--- src/rtl/one_to_four_demux.sv ---
// ----------------------------------------------------------------------------
// one_to_four_demux
//
// Routes a valid/ready input stream to one of four output lanes chosen by
// in_sel. Each lane has a single-entry holding register and a full flag, and
// can accept a new transfer in the same cycle its held transfer is consumed,
// so every lane sustains one transfer per cycle. Each lane also counts its
// output handshakes in a saturating counter.
//
// Parameters
//   WIDTH  : payload bits per transfer
//   CNT_W  : width of each per-lane delivery counter
//
// Ports
//   clk        in   1         clock, rising edge
//   rst_n      in   1         asynchronous active-low reset
//   in_valid   in   1         upstream presents a transfer
//   in_ready   out  1         transfer is accepted this cycle (combinational)
//   in_sel     in   2         destination lane 0..3
//   in_data    in   WIDTH     payload
//   out_valid  out  4         bit i: lane i holds a transfer
//   out_ready  in   4         bit i: lane i consumer takes the held transfer
//   out_data   out  4*WIDTH   lane i payload at [i*WIDTH +: WIDTH]
//   out_count  out  4*CNT_W   lane i delivery count at [i*CNT_W +: CNT_W]
// ----------------------------------------------------------------------------
module one_to_four_demux #(
  parameter int WIDTH = 64,
  parameter int CNT_W = 8
) (
  input  logic                 clk,
  input  logic                 rst_n,
  input  logic                 in_valid,
  output logic                 in_ready,
  input  logic [1:0]           in_sel,
  input  logic [WIDTH-1:0]     in_data,
  output logic [3:0]           out_valid,
  input  logic [3:0]           out_ready,
  output logic [4*WIDTH-1:0]   out_data,
  output logic [4*CNT_W-1:0]   out_count
);

  localparam logic [CNT_W-1:0] CNT_MAX = {CNT_W{1'b1}};

  logic [3:0]       full_r;
  logic [WIDTH-1:0] data_r  [4];
  logic [CNT_W-1:0] count_r [4];

  logic             in_ready_s;
  logic [3:0]       load_s;
  logic [3:0]       hs_s;

  // Input-side ready: the selected lane is empty or is being drained now.
  // While in reset all full flags are clear, so this reads 1.
  always_comb begin
    in_ready_s = 1'b0;
    if (!full_r[in_sel] || out_ready[in_sel]) begin
      in_ready_s = 1'b1;
    end else begin
      in_ready_s = 1'b0;
    end
  end

  assign in_ready = in_ready_s;

  // Per-lane load strobe (only the selected lane) and output handshake.
  always_comb begin
    load_s = 4'b0000;
    hs_s   = 4'b0000;
    for (int i = 0; i < 4; i++) begin
      if (in_valid && in_ready_s && (in_sel == 2'(i))) begin
        load_s[i] = 1'b1;
      end else begin
        load_s[i] = 1'b0;
      end
      hs_s[i] = full_r[i] & out_ready[i];
    end
  end

  // Lane holding registers and full flags. A load wins over a drain, which
  // keeps the lane full across a simultaneous consume-and-refill.
  always_ff @(posedge clk or negedge rst_n) begin
    if (!rst_n) begin
      full_r <= 4'b0000;
      for (int i = 0; i < 4; i++) begin
        data_r[i] <= {WIDTH{1'b0}};
      end
    end else begin
      for (int i = 0; i < 4; i++) begin
        if (load_s[i]) begin
          full_r[i] <= 1'b1;
          data_r[i] <= in_data;
        end else if (hs_s[i]) begin
          full_r[i] <= 1'b0;
        end else begin
          full_r[i] <= full_r[i];
        end
      end
    end
  end

  // Saturating per-lane delivery counters.
  always_ff @(posedge clk or negedge rst_n) begin
    if (!rst_n) begin
      for (int i = 0; i < 4; i++) begin
        count_r[i] <= {CNT_W{1'b0}};
      end
    end else begin
      for (int i = 0; i < 4; i++) begin
        if (hs_s[i] && (count_r[i] != CNT_MAX)) begin
          count_r[i] <= count_r[i] + CNT_W'(1);
        end else begin
          count_r[i] <= count_r[i];
        end
      end
    end
  end

  // Pack the lane registers onto the flat output buses; these are straight
  // register taps, so nothing on the output side depends on out_ready.
  always_comb begin
    out_valid = full_r;
    out_data  = {(4*WIDTH){1'b0}};
    out_count = {(4*CNT_W){1'b0}};
    for (int i = 0; i < 4; i++) begin
      out_data[i*WIDTH +: WIDTH]  = data_r[i];
      out_count[i*CNT_W +: CNT_W] = count_r[i];
    end
  end

endmodule

--- config.mk ---
export PLATFORM = asap7
export DESIGN_NAME = one_to_four_demux
export DESIGN_NICKNAME = d
export VERILOG_FILES = /design/src/rtl/one_to_four_demux.sv
export SDC_FILE = /design/constraint.sdc
export NUM_CORES = 1
export LEC_CHECK = 0
export BUFFER_PORTS_ARGS = -buffer_cell BUFx2_ASAP7_75t_R
export CAP_MARGIN = 0
export CELL_PAD_IN_SITES_DETAIL_PLACEMENT = 1
export CELL_PAD_IN_SITES_GLOBAL_PLACEMENT = 1
export CORE_ASPECT_RATIO = 0.7
export CORE_MARGIN = 0.5
export CORE_UTILIZATION = 38
export CORNER = TC
export CTS_CLUSTER_SIZE = 20
export DETAILED_ROUTE_END_ITERATION = 16
export GPL_TIMING_DRIVEN = 0
export PLACE_DENSITY = 0.79
export SKIP_LAST_GASP = 1
export SYNTH_ARGS = -nofsm -noshare
export SYNTH_HDL_FRONTEND = slang
export SYNTH_SLANG_ARGS = --single-unit
--- constraint.sdc ---
# times in ps, capacitances in fF
create_clock -name clk -period 264 [get_ports clk]
set_input_delay 13.2 -clock clk [delete_from_list [all_inputs] [get_ports clk]]
set_output_delay 13.2 -clock clk [all_outputs]
set_load 0.5 [all_outputs]
# After elaboration in Yosys (flattened, before gate mapping)
# Index checks and enable logic that the tools add are counted.
dict set report word_totals {
  inputBits 73
  register_bits 292
}
dict set report classes {
  n_eq_ne 7
  addsub 4
  muxes 17
  bitwise 4
  reduce_logical 16
  magnitude_cmp 1
}
# op count
set op_table {}
lappend op_table {{$add 8x1->8 const B} 4}
lappend op_table {{$ne 8x8->1 const B} 4}
lappend op_table {{$mux 1} 15}
lappend op_table {{$logic_and 1x1->1} 9}
lappend op_table {{$reduce_bool 2->1} 4}
lappend op_table {{$and 1x1->1} 4}
lappend op_table {{$bmux 1 s2} 2}
lappend op_table {{$eq 2x2->1 const B} 2}
lappend op_table {{$lt 2x3->1 const B} 1}
lappend op_table {{$eq 2x1->1 const B} 1}
lappend op_table {{$logic_not 2->1} 1}
lappend op_table {{$logic_not 1->1} 1}
lappend op_table {{$logic_or 1x1->1} 1}

# Logic depth before layout (Yosys ltp)
# Gate-level depths: netlist of the first run.
dict set report logic_depth {
  depth_word 9
  mapped_depth 6
  mapped_depth_nobuf 4
}

# Worst setup path after synthesis of the first run
# Ideal clock, no wire load.
dict set report synth_timing {
  kind {register to register}
  startpoint {reg count_r (netlist bit out_count[17])}
  endpoint {reg count_r (netlist bit out_count[17])}
  arrival_time_ps 216.1
  synth_period_minus_slack_ps 244.2
  path_stages_with_launch 5
  n_path_buf 0
  path_slack_ps 19.8
  setup_ps 28.1
  required_ps 235.9
  path_cell_list {DFFASRHQNx1 -> OR4x1 -> OR5x1 -> AND3x2 -> XNOR2x1}
}
dict set report synth_between {
  elab_chain_len 2
  elab_cells_between_ends 3
}
# item line_no
set synth_lines {}
lappend synth_lines {{start, declared} 46} ;# logic [CNT_W-1:0] count_r [4];
lappend synth_lines {{start signal, assigned by index} 105} ;# count_r[i] <= {CNT_W{1'b0}};
lappend synth_lines {{start signal, assigned by index} 110} ;# count_r[i] <= count_r[i] + CNT_W'(1);
lappend synth_lines {{start signal, assigned by index} 112} ;# count_r[i] <= count_r[i];
lappend synth_lines {{branches (longest 2 deep; another with $add 8x1->8)} --}
# Several ways; the timed one is not identified.
# A chain may end at the register's enable or synchronous reset.

# Worst setup path in the final report of the first run
dict set report layout_timing {
  startpoint {reg full_r[1], in the netlist out_valid[1]}
  endpoint {out in_ready}
}
dict set report layout_between {
  elab_chain_len 5
}
# item line_no
set layout_lines {}
lappend layout_lines {{start, declared} 44} ;# logic [3:0] full_r;
lappend layout_lines {{start signal, assigned by index} 95} ;# full_r[i] <= full_r[i];
lappend layout_lines {{$bmux 1 s2} 56} ;# if (!full_r[in_sel] || out_ready[in_sel]) begin
lappend layout_lines {{$mux 1 (not written as such)} 56}
lappend layout_lines {{$logic_not 1->1} 56}
lappend layout_lines {{$logic_or 1x1->1} 56}
lappend layout_lines {{$mux 1} 56}
lappend layout_lines {{end, declared} 33} ;# output logic in_ready,
# Every way passes these cells. The select of a mux whose other input is x is not followed.

==> metrics.md, run 1 <==
| Metric | Value |
|---|---|
| Status | `finished with violations` |
| Failing checks | `negative setup slack` |
| Fill cell total of the finished layout | `3,516` |
| Clock slew seen by the registers of the worst setup and hold paths | `18 ps` |
| Layout Nets | `2,306` |
| Post-synth ARST share | `1.000` |
| Synth cell types | `27` |
| Worst Setup Start Kind | `register` |
| Design area | `261.5 um^2` |
| Total Negative Setup Slacks | `-9.685 ps` |
| Number of setup violations in the final report | `1` |
| Number of instances on the worst hold path | `5` |
| Simple-gate area share of the yosys netlist | `0.1586` |
| CTS H-tree lvls | `1` |
| Buffer depth of the longest clock path | `3` |
| Most frequent standard cell in the layout excluding fill and tap cells | `BUFx2_ASAP7_75t_R` |
| Critical Path, Cell by Cell | `OR3x1 > OA211x2 > AO21x1 > BUFx2` |
| Final clock skew | `7.165 ps` |
| Number of placement rows | `68` |
| Max frequency | `3654 MHz` |
| Worst Tran Pin Value | `194.5 ps` |
| Routed length per instance | `2.322 um` |
| Number of antenna repair diodes | `0` |
| Chip height | `19.67 um` |
| Delay of the slowest cell on the worst path | `61 ps` |
| Setup slack, reg-to-reg | `2 ps` |
| Global placer's final weighted congestion | `0.5672` |
| Adder-cell area share of the yosys netlist | `0` |
| Number of sinks driven by the clock tree | `292` |
| Post-route antenna net violation count | `0` |
| Post-Place Cell Area | `234.9 um^2` |
| Count of yosys warnings during synthesis | `1` |
| Cell with the largest stage delay on the worst path | `DFFASRHQNx1_ASAP7_75t_R` |
| Largest net degree at the start of global routing | `100` |
| Final Routed Wirelength | `5.587 mm` |
| Dominant synthesized flop cell | `DFFASRHQNx1_ASAP7_75t_R` |
| Num CTS Buffers | `18` |
| Mapped Cells | `1,278` |
| #FFs+latches synth | `292` |
| WHS Endpoint | `out_data[104]` |
| Starting density of the core | `0.3869` |
| Kind of capture point of the worst setup path | `output port` |
| Storage cell area | `110.7 um^2` |
| Share of the synthesized area in the top cell type | `0.5853` |
| Post-synthesis xor/xnor area fraction | `0.01110` |
| Synth Cell Area | `189.1 um^2` |
| Data required time of the worst path | `251 ps` |
| DIE AREA | `544.0 um^2` |
| Power density over the cells | `14,930 nW/um^2` |
| Reg-to-reg endpoint | `out_count[24]` |
| Worst setup margin | `-9.685 ps` |
| Dominant cell type by area after synthesis | `DFFASRHQNx1_ASAP7_75t_R` |
| Post-synthesis to final-layout area growth | `38.25%` |
| Startpoint of the most critical hold path | `in_data[40]` |
| Data arrival time of the worst path | `260 ps` |
| RR Startpoint | `out_count[25]` |
| Count of maximum capacitance violations | `0` |
| VDD IR max | `5.836 mV` |
| Pins Over Slew Limit | `0` |
| Share of cells above drive strength 1 | `0.3879` |
| Leakage power of the design | `180.8 nW` |
| Largest family of logic cells by synthesized area | `simple AND/OR/NAND/NOR gates` |
| Critical-path maximum fanout | `2` |
| TritonCTS clock tree | `done` |
| Remaining Overflow, GRT | `0` |
| Number of search-and-repair iterations in the first detailed-routing pass | `4` |
| Detailed router's first-iteration violation count | `285` |
| Min cycle time layout | `273.7 ps` |
| Syn avg cell area | `0.1480 um^2` |
| Unrepaired setup endpoints after global routing | `yes` |
| DRC | `0` |
| Compound-gate portion of the synthesized area | `0.1360` |
| HPWL Detailed | `3.716 mm` |
| Multi-input logic area | `57.82 um^2` |
| Top Ports | `366` |
| Total routing usage reported by global routing | `0.1222` |
| Area of the placeable core | `488.8 um^2` |
| Most frequent cells in the layout | `BUFx2_ASAP7_75t_R (645), INVx1_ASAP7_75t_R (295), DFFASRHQNx1_ASAP7_75t_R (292), TIEHIx1_ASAP7_75t_R (292), AO21x1_ASAP7_75t_R (220)` |
| Die span in x | `27.66 um` |
| Area contributors post-synth | `DFFASRHQNx1_ASAP7_75t_R (59%), AO21x1_ASAP7_75t_R (10%), NOR2x1_ASAP7_75t_R (9.8%), INVx1_ASAP7_75t_R (6.8%), AND2x2_ASAP7_75t_R (3.3%)` |
| Clock tree root buffer cell | `BUFx8_ASAP7_75t_R` |
| Slew headroom | `0.3923` |
| Worst min-delay path class | `input pin to register` |
| Overall via count from detail_route | `15,383` |
| Post-synthesis sequential area ratio | `0.5853` |
| Final period util | `1.037` |
| Number of global-route vias before repair | `15,158` |
| FF-to-FF path depth | `4` |
| Clock latency on the worst-skew pair | `87 ps` |
| PortBufs | `365` |
| Global-route wire length before repair | `8.446 mm` |
| Worst Setup Path Type | `register to output port` |
| Number of hold violations in the final report | `0` |
| Number of vias per cell | `6.394` |
-- worst max-delay path, delay by kind of cell (launching register included) --
kind,cells,cell delay (ps)
DFF,1,61
AOI/OAI and AO/OA,2,59
buffers and inverters,1,20
and+or+nand+nor,1,33
-- layer usage --
| metal | part of all wire | GRT usage | routed length, um |
|---|---|---|---|
| M4 | 0.095 | 0.03142 | 531 |
| M2 | 0.36 | 0.2765 | 1986 |
| M7 | 0 | 0 | 0 |
| M6 | 0 | 0 | 0 |
| M5 | 0.051 | 0.03125 | 283 |
| M3 | 0.50 | 0.2578 | 2784 |
-- layout make-up --
| class | instances | share of cell area |
|---|---|---|
| tie cells | 292 | 0.04885 |
| well taps | 171 | 0.01907 |
| repair buffers | 644 | 0.1848 |
| clock buffers | 21 | 0.02258 |
| plain buffers | 56 | 0.02966 |
| inverters | 299 | 0.05024 |
| clock inverters | 1 | 0.0003346 |
| flip-flops and latches | 292 | 0.4233 |
| multi-input cells | 630 | 0.2211 |
-- worst max-delay path by stage --
stage	slack, ps	endpoint	cells after the start	from
floorplan	20	out_count[17]	4	out_count[17]
global placement	-313	out_data[14]	1	rst_n
detailed placement	-10	out_data[52]	6	out_valid[0]
CTS	-13	in_ready	4	out_valid[1]
global route	-19	in_ready	4	out_valid[1]
finish	-10	in_ready	4	out_valid[1]
-- synthesized netlist by cell type (8+ instances only) --
library cell               n
BUFx2_ASAP7_75t_R         12
OR5x1_ASAP7_75t_R          8
OR4x1_ASAP7_75t_R          9
AO21x2_ASAP7_75t_R        43
DFFASRHQNx1_ASAP7_75t_R  292
AOI21x1_ASAP7_75t_R        8
BUFx3_ASAP7_75t_R         18
AND2x2_ASAP7_75t_R        72
XNOR2x1_ASAP7_75t_R       12
NOR2x1_ASAP7_75t_R       212
OA21x2_ASAP7_75t_R         9
AO21x1_ASAP7_75t_R       220
BUFx12f_ASAP7_75t_R       11
BUFx6f_ASAP7_75t_R        12
INVx1_ASAP7_75t_R        295
-- kinds of logic after synthesis --
| group | Yosys count |
|---|---|
| xor gates and xnor gates | 12 |
| other | 1 |
| AOI/OAI and AO/OA | 282 |
| buffers and inverters | 355 |
| DFF | 292 |
| and+or+nand+nor | 336 |
-- flip-flops by register name, summed over array words and instances (netlist names) --
name and cells:
out_data 256, out_count 32, out_valid 4
-- timing repair --
action / in CTS / in global routing
gates cloned: 0 / 0
hold buffers: 269 / 2
endpoints found under the setup margin: 64 / 81
endpoints found under the hold margin: 422 / 3
setup buffers: 3 / 2
-- through the flow --
stage	setup slack, ps	total power, mW	hold WS (ps)	utilization	cells
floorplan	19.80	2.388	-7.963	-	1569
global placement	-312.7	2.880	42.86	0.4776	2105
detailed placement	-10.02	2.898	24.94	0.4805	2108
CTS	-12.56	3.901	0.07971	0.5338	2402
global route	-18.86	4.033	0.2211	0.5350	2406
finish	-9.685	3.903	4.229	0.5350	2406
-- power by group --
part	internal, mW	total, mW	leakage, nW	switching, mW
logic	0.695	1.24	121	0.548
registers	1.49	1.74	50.3	0.249
clock network	0.472	0.918	9.31	0.446
total	2.66	3.90	181	1.24
No activity file was read; power rests on OpenSTA's default activity.
==> inputs of run 2 (changes only) <==
--- a/config.mk
+++ b/config.mk
@@ -5,7 +5,7 @@
 export SDC_FILE = /design/constraint.sdc
 export NUM_CORES = 1
 export LEC_CHECK = 0
-export BUFFER_PORTS_ARGS = -buffer_cell BUFx2_ASAP7_75t_R
+export BUFFER_PORTS_ARGS = -buffer_cell BUFx3_ASAP7_75t_R
 export CAP_MARGIN = 0
 export CELL_PAD_IN_SITES_DETAIL_PLACEMENT = 1
 export CELL_PAD_IN_SITES_GLOBAL_PLACEMENT = 1
==> run 2 against run 1 <==
The flow still finishes with violations (negative setup slack). Combinational power up 11%. Sequential power is essentially flat. First-iteration DRC count down 0.70%. Critical path depth is the same. Sequential share of layout area is 1.0 points lower. Routed wire length rose by 2.0%. Largest cell class unchanged.
==> metrics.md, run 2 (synthesis gave the netlist of run 1 again) <==
| Metric | Value |
|---|---|
| Area of the placeable core | `488.8 um^2` |
| Remaining Overflow, GRT | `0` |
| Routed length per instance | `2.356 um` |
| Largest net degree at the start of global routing | `114` |
| Critical-path maximum fanout | `2` |
| Status | `finished with violations` |
| Post-route antenna net violation count | `0` |
| Most frequent cells in the layout | `BUFx3_ASAP7_75t_R (384), INVx1_ASAP7_75t_R (295), BUFx2_ASAP7_75t_R (292), DFFASRHQNx1_ASAP7_75t_R (292), TIEHIx1_ASAP7_75t_R (292)` |
| WL M2 | `1.984 mm` |
| Routed M3 length | `2.926 mm` |
| Clock slew seen by the registers of the worst setup and hold paths | `17 ps` |
| Wire length on M4 | `577 um` |
| Dpl ws | `-12.02 ps` |
| Share of cells above drive strength 1 | `0.3912` |
| Pins Over Slew Limit | `0` |
| Data arrival time of the worst path | `261 ps` |
| Number of vias per cell | `6.434` |
| Die span in x | `27.66 um` |
| Worst min-delay path class | `input pin to async pin` |
| Post-synthesis to final-layout area growth | `41.59%` |
| Number of search-and-repair iterations in the first detailed-routing pass | `4` |
| Detailed router's first-iteration violation count | `283` |
| Global placer's final weighted congestion | `0.5699` |
| Final Routed Wirelength | `5.698 mm` |
| Failing checks | `negative setup slack` |
| Buffer depth of the longest clock path | `3` |
| Worst setup margin | `-9.936 ps` |
| Most frequent standard cell in the layout excluding fill and tap cells | `BUFx3_ASAP7_75t_R` |
| Number of placement rows | `68` |
| Power density over the cells | `15,050 nW/um^2` |
| Number of global-route vias before repair | `15,137` |
| Number of setup violations in the final report | `1` |
| Placed cells | `2,108` |
| Final clock skew | `8.406 ps` |
| Slew headroom | `0.3548` |
| Clock latency on the worst-skew pair | `88 ps` |
| PortBufs | `365` |
| Number of sinks driven by the clock tree | `292` |
| Total routing usage reported by global routing | `0.1237` |
| Total Negative Setup Slacks | `-9.936 ps` |
| Worst Setup Start Kind | `register` |
| DIE AREA | `544.0 um^2` |
| Worst Setup Path Type | `register to output port` |
| Setup slack, reg-to-reg | `2 ps` |
| Worst Tran Pin Value | `206.5 ps` |
| Number of antenna repair diodes | `0` |
| CTS H-tree lvls | `1` |
| Clock tree root buffer cell | `BUFx8_ASAP7_75t_R` |
| VDD IR max | `6.706 mV` |
| Top Ports | `366` |
| Post-route insts no fill | `2,418` |
| Chip height | `19.67 um` |
| TritonCTS clock tree | `done` |
| Data required time of the worst path | `251 ps` |
| Unrepaired setup endpoints after global routing | `yes` |
| Num CTS Buffers | `18` |
| Global-route wire length before repair | `8.524 mm` |
| Min cycle time layout | `273.9 ps` |
| Count of maximum capacitance violations | `0` |
| Number of hold violations in the final report | `0` |
| Layout Nets | `2,320` |
| Starting density of the core | `0.3869` |
| Overall via count from detail_route | `15,557` |
| Kind of capture point of the worst setup path | `output port` |
| Leakage power of the design | `194.6 nW` |
| Max frequency | `3650 MHz` |
| Number of flip-flops in the largest register | `256` |
| Final period util | `1.038` |
| DRC | `0` |
| Sum of internal, switching and leakage power | `4.030 mW` |
| HPWL Detailed | `3.728 mm` |
==> run 2: cell types whose count changed in the layout (fill, tap and decap cells not counted), moves of 3 or more <==
cell | before | now
BUFx8_ASAP7_75t_R | 6 | 3
BUFx3_ASAP7_75t_R | 20 | 384
BUFx2_ASAP7_75t_R | 645 | 292
BUFx6f_ASAP7_75t_R | 12 | 15
==> run 2: routing by layer <==
metal  share of wire  track usage  vias up
M1                 -            -     5461
M2              0.35       0.2794     8656
M3              0.51       0.2708     1154
M4              0.10      0.03008      286
M5             0.037      0.02093        0
M6                 0            0        0
M7                 0            0        -
==> run 2: critical path: stages, from the launching register on <==
cell                     delay (ps)
DFFASRHQNx1_ASAP7_75t_R          62
OR3x1_ASAP7_75t_R                34
OA211x2_ASAP7_75t_R              37
AO21x1_ASAP7_75t_R               23
BUFx3_ASAP7_75t_R                18
==> run 2: report_power, final <==
part	leakage [nW]	total (mW)	internal (mW)	switching (mW)
combinational	135	1.38	0.814	0.569
sequential	50.3	1.74	1.49	0.250
clock	9.04	0.904	0.457	0.447
==> run 2: worst paths after layout <==
check | start | endpoint | cells past startpoint
worst max register to register | out_count[9] | out_count[9] | 4
max in group asynchronous | rst_n | out_data[142] | 6
worst min register to register | out_count[2] | out_count[2] | 1
worst min-delay path | rst_n | out_data[178] | 4
min in group clk | in_data[0] | out_data[64] | 5
worst max-delay path | out_valid[1] | in_ready | 4
==> run 2: final cells by class <==
class / count / area, um^2
fill: 3502 / 221.0
sequential: 292 / 110.7
multi-input combinational: 630 / 57.82
timing repair buffer: 658 / 54.60
inverter: 299 / 13.14
tie: 292 / 12.77
buffer: 56 / 7.800
clock buffer: 19 / 5.657
tap: 171 / 4.986
clock inverter: 1 / 0.3208
==> run 2: metrics by stage <==
stage	area [um^2]	hold slack, ps	util
6_report	267.8	0.2671	0.5479
5_1_grt	267.8	0.1532	0.5479
4_1_cts	267.1	0.02093	0.5465
3_5_place_dp	240.2	15.95	0.4914
3_3_place_gp	238.8	39.87	0.4885
2_1_floorplan	201.9	-7.963	-
==> run 2: what timing repair did <==
action / CTS / global route
hold buffers: 281 / 2
hold endpoints to repair: 518 / 3
setup buffers: 3 / 4
setup endpoints to repair: 73 / 102
resized for setup: 6 / 9
==> inputs of run 3 (changes only) <==
--- a/config.mk
+++ b/config.mk
@@ -5,6 +5,7 @@
 export SDC_FILE = /design/constraint.sdc
 export NUM_CORES = 1
 export LEC_CHECK = 0
+export ABC_AREA = 1
 export BUFFER_PORTS_ARGS = -buffer_cell BUFx3_ASAP7_75t_R
 export CAP_MARGIN = 0
 export CELL_PAD_IN_SITES_DETAIL_PLACEMENT = 1
@@ -16,7 +17,7 @@
 export CTS_CLUSTER_SIZE = 20
 export DETAILED_ROUTE_END_ITERATION = 16
 export GPL_TIMING_DRIVEN = 0
-export PLACE_DENSITY = 0.79
+export PLACE_DENSITY = 0.76
 export SKIP_LAST_GASP = 1
 export SYNTH_ARGS = -nofsm -noshare
 export SYNTH_HDL_FRONTEND = slang
==> run 3 against run 2 <==
The run ends with max-slew violations, negative setup slack unresolved. Register-to-register slack got worse by 35 ps. Core utilization shrank 3.3 points. Design area rose by 23%. Critical endpoint is now out_data[152]. Power is 10% higher.
==> metrics.md, run 3 <==
| Metric | Value |
|---|---|
| Status | `finished with violations` |
| Failing checks | `max-slew violations, negative setup slack` |
| Max frequency | `3361 MHz` |
| Number of vias per cell | `6.703` |
| Post-synth ARST share | `1.000` |
| Count of yosys warnings during synthesis | `1` |
| Layout Nets | `2,645` |
| Startpoint of the most critical hold path | `in_data[32]` |
| Cell with the largest stage delay on the worst path | `DFFASRHQNx1_ASAP7_75t_R` |
| Critical path's top delay family | `buffers and inverters` |
| Wire length on M4 | `689 um` |
| Area of the placeable core | `640.3 um^2` |
| Remaining Overflow, GRT | `0` |
| Critical-path maximum fanout | `8` |
| Design area | `329.7 um^2` |
| Share of cells above drive strength 1 | `0.3134` |
| Chip height | `22.32 um` |
| Number of sinks driven by the clock tree | `292` |
| Most frequent standard cell in the layout excluding fill and tap cells | `BUFx2_ASAP7_75t_R` |
| Data required time of the worst path | `331 ps` |
| Worst setup margin | `-33.50 ps` |
| Pins Over Slew Limit | `12` |
| DIE AREA | `702.1 um^2` |
| Starting density of the core | `0.3854` |
| Synth Cell Area | `246.8 um^2` |
| Leakage power of the design | `227.2 nW` |
| Die span in x | `31.46 um` |
| Buffer depth of the longest clock path | `3` |
| Storage cell area | `110.7 um^2` |
| Clock tree root buffer cell | `BUFx8_ASAP7_75t_R` |
| Global placer's final weighted congestion | `0.5574` |
| Worst Setup SP | `out_valid[0]` |
| Final Routed Wirelength | `7.098 mm` |
| TritonCTS clock tree | `done` |
| Fill cell total of the finished layout | `4,304` |
| Leading cell type by number of instances after synthesis | `INVx1_ASAP7_75t_R` |
| Routed length per instance | `2.562 um` |
| Worst min-delay path class | `input pin to register` |
| Final clock skew | `7.959 ps` |
| Syn avg cell area | `0.1458 um^2` |
| Post-route antenna net violation count | `0` |
| Post-synthesis sequential area ratio | `0.4486` |
| Routed M3 length | `3.410 mm` |
| Critical Path, Cell by Cell | `NOR2x1 > INVx1 > AOI21x1 > NOR2x1 > OAI21x1 > BUFx6f > BUFx12f > BUFx12f > OAI21x1 > NAND2x1` |
| Num CTS Buffers | `18` |
| Number of global-route vias before repair | `17,834` |
| Number of setup violations in the final report | `257` |
| Post-synthesis to final-layout area growth | `33.62%` |
| RR Startpoint | `out_valid[0]` |
| Largest net degree at the start of global routing | `104` |
| Count of maximum capacitance violations | `0` |
| CTS H-tree lvls | `1` |
| PortBufs | `300` |
| Worst Setup Path Type | `register to register` |
| Multi-input logic area | `107.7 um^2` |
| VDD IR max | `7.008 mV` |
| Unrepaired setup endpoints after global routing | `yes` |
| Top Ports | `366` |
| Detailed router's first-iteration violation count | `310` |
| Clock latency on the worst-skew pair | `89 ps` |
| Overall via count from detail_route | `18,575` |
| Area contributors post-synth | `DFFASRHQNx1_ASAP7_75t_R (45%), NAND3x1_ASAP7_75t_R (17%), OAI21x1_ASAP7_75t_R (13%), NAND2x1_ASAP7_75t_R (9.9%), INVx1_ASAP7_75t_R (5.6%)` |
| Synth cell types | `22` |
| Min cycle time layout | `297.5 ps` |
| Power density over the cells | `13,510 nW/um^2` |
| Mapped Cells | `1,692` |
| DRC | `0` |
| #FFs+latches synth | `292` |
| Number of search-and-repair iterations in the first detailed-routing pass | `4` |
| Slew headroom | `-0.01733` |
| Number of hold violations in the final report | `0` |
| Data arrival time of the worst path | `364 ps` |
| Share of the synthesized area in the top cell type | `0.4486` |
| Number of placement rows | `78` |
| Total routing usage reported by global routing | `0.1196` |
| Kind of capture point of the worst setup path | `register` |
| WL M2 | `2.775 mm` |
| Number of antenna repair diodes | `0` |
| Dominant cell type by area after synthesis | `DFFASRHQNx1_ASAP7_75t_R` |
| Worst Tran Pin Value | `325.5 ps` |
| HPWL Detailed | `4.898 mm` |
| Total Negative Setup Slacks | `-6394 ps` |
| Dominant synthesized flop cell | `DFFASRHQNx1_ASAP7_75t_R` |
| Number of buffer and inverter instances along the worst setup path | `4` |
| Post-Place Cell Area | `294.6 um^2` |
| Clock slew seen by the registers of the worst setup and hold paths | `17 ps` |
| Most frequent cells in the layout | `BUFx2_ASAP7_75t_R (333), BUFx3_ASAP7_75t_R (326), INVx1_ASAP7_75t_R (312)` |
| Final period util | `1.127` |
| Most common library cells after synthesis | `INVx1_ASAP7_75t_R (316), DFFASRHQNx1_ASAP7_75t_R (292), NAND2x1_ASAP7_75t_R (279), OAI21x1_ASAP7_75t_R (265), NAND3x1_ASAP7_75t_R (256)` |
| Worst Setup Start Kind | `register` |
| Global-route wire length before repair | `10.52 mm` |
| Number of flip-flops in the largest register | `256` |
| Delay of the slowest cell on the worst path | `67 ps` |
==> run 3: layout make-up <==
type                    count  area share
plain buffers             179     0.06868
clock buffers              22     0.01813
clock inverters             1   0.0002211
inverters                 317     0.04228
multi-input cells         903      0.3268
flip-flops and latches    292      0.3357
well taps                 196     0.01734
tie cells                 292     0.03874
repair buffers            569      0.1521
==> run 3: final timing paths <==
path / slack, ps / cells past startpoint / to
min in group asynchronous: 12 / 6 / out_data[94]
max in group asynchronous: 112 / 7 / out_count[21]
max: -33 / 10 / out_data[152]
max reg2reg: -33 / 10 / out_data[152]
min: 8 / 6 / out_data[96]
min reg2reg: 61 / 1 / out_count[25]
==> run 3: through the flow <==
step / util / setup slack [ps] / instances / hold slack, ps / power (mW)
global placement: 0.4586 / -155.7 / 2479 / 27.88 / 3.345
global route: 0.5149 / -44.45 / 2771 / 4.136 / 4.618
finish: 0.5149 / -33.50 / 2771 / 7.983 / 4.453
detailed placement: 0.4601 / -52.14 / 2481 / 28.33 / 3.369
floorplan: - / -2.180 / 1983 / -7.963 / 2.700
CTS: 0.5094 / -27.68 / 2746 / 4.218 / 4.437
==> run 3: what timing repair did <==
| item | in CTS | in global routing |
|---|---|---|
| hold buffers | 217 | 2 |
| setup buffers | 8 | 20 |
| hold endpoints to repair | 368 | 4 |
| endpoints found under the setup margin | 268 | 281 |
| cloned | 17 | 5 |
| pin swaps | 20 | 15 |
==> run 3: worst min-delay path, stage by stage <==
cell and delay [ps]:
BUFx2_ASAP7_75t_R 15, BUFx2_ASAP7_75t_R 17, BUFx2_ASAP7_75t_R 17, BUFx2_ASAP7_75t_R 25, NAND3x1_ASAP7_75t_R 17, NAND2x1_ASAP7_75t_R 8
==> run 3: kinds of logic after synthesis <==
kind of cell,after synthesis,synth area share
xor gates and xnor gates,8,0.005200
other,1,0.0001773
and+or+nand+nor,597,0.2880
DFF,292,0.4486
buffers and inverters,496,0.1167
AOI/OAI and AO/OA,298,0.1413
==> run 3: layer usage <==
| layer | GRT usage | vias up | part of all wire |
|---|---|---|---|
| M7 | 0 | - | 0 |
| M6 | 0 | 0 | 0 |
| M5 | 0.01843 | 0 | 0.031 |
| M4 | 0.03543 | 268 | 0.097 |
| M3 | 0.2423 | 1105 | 0.48 |
| M2 | 0.2891 | 10590 | 0.39 |
| M1 | - | 6612 | - |
==> run 3: power by group <==
group,internal [mW],switching (mW)
clock,0.476,0.460
sequential,1.50,0.141
combinational,0.881,0.995
total,2.86,1.60
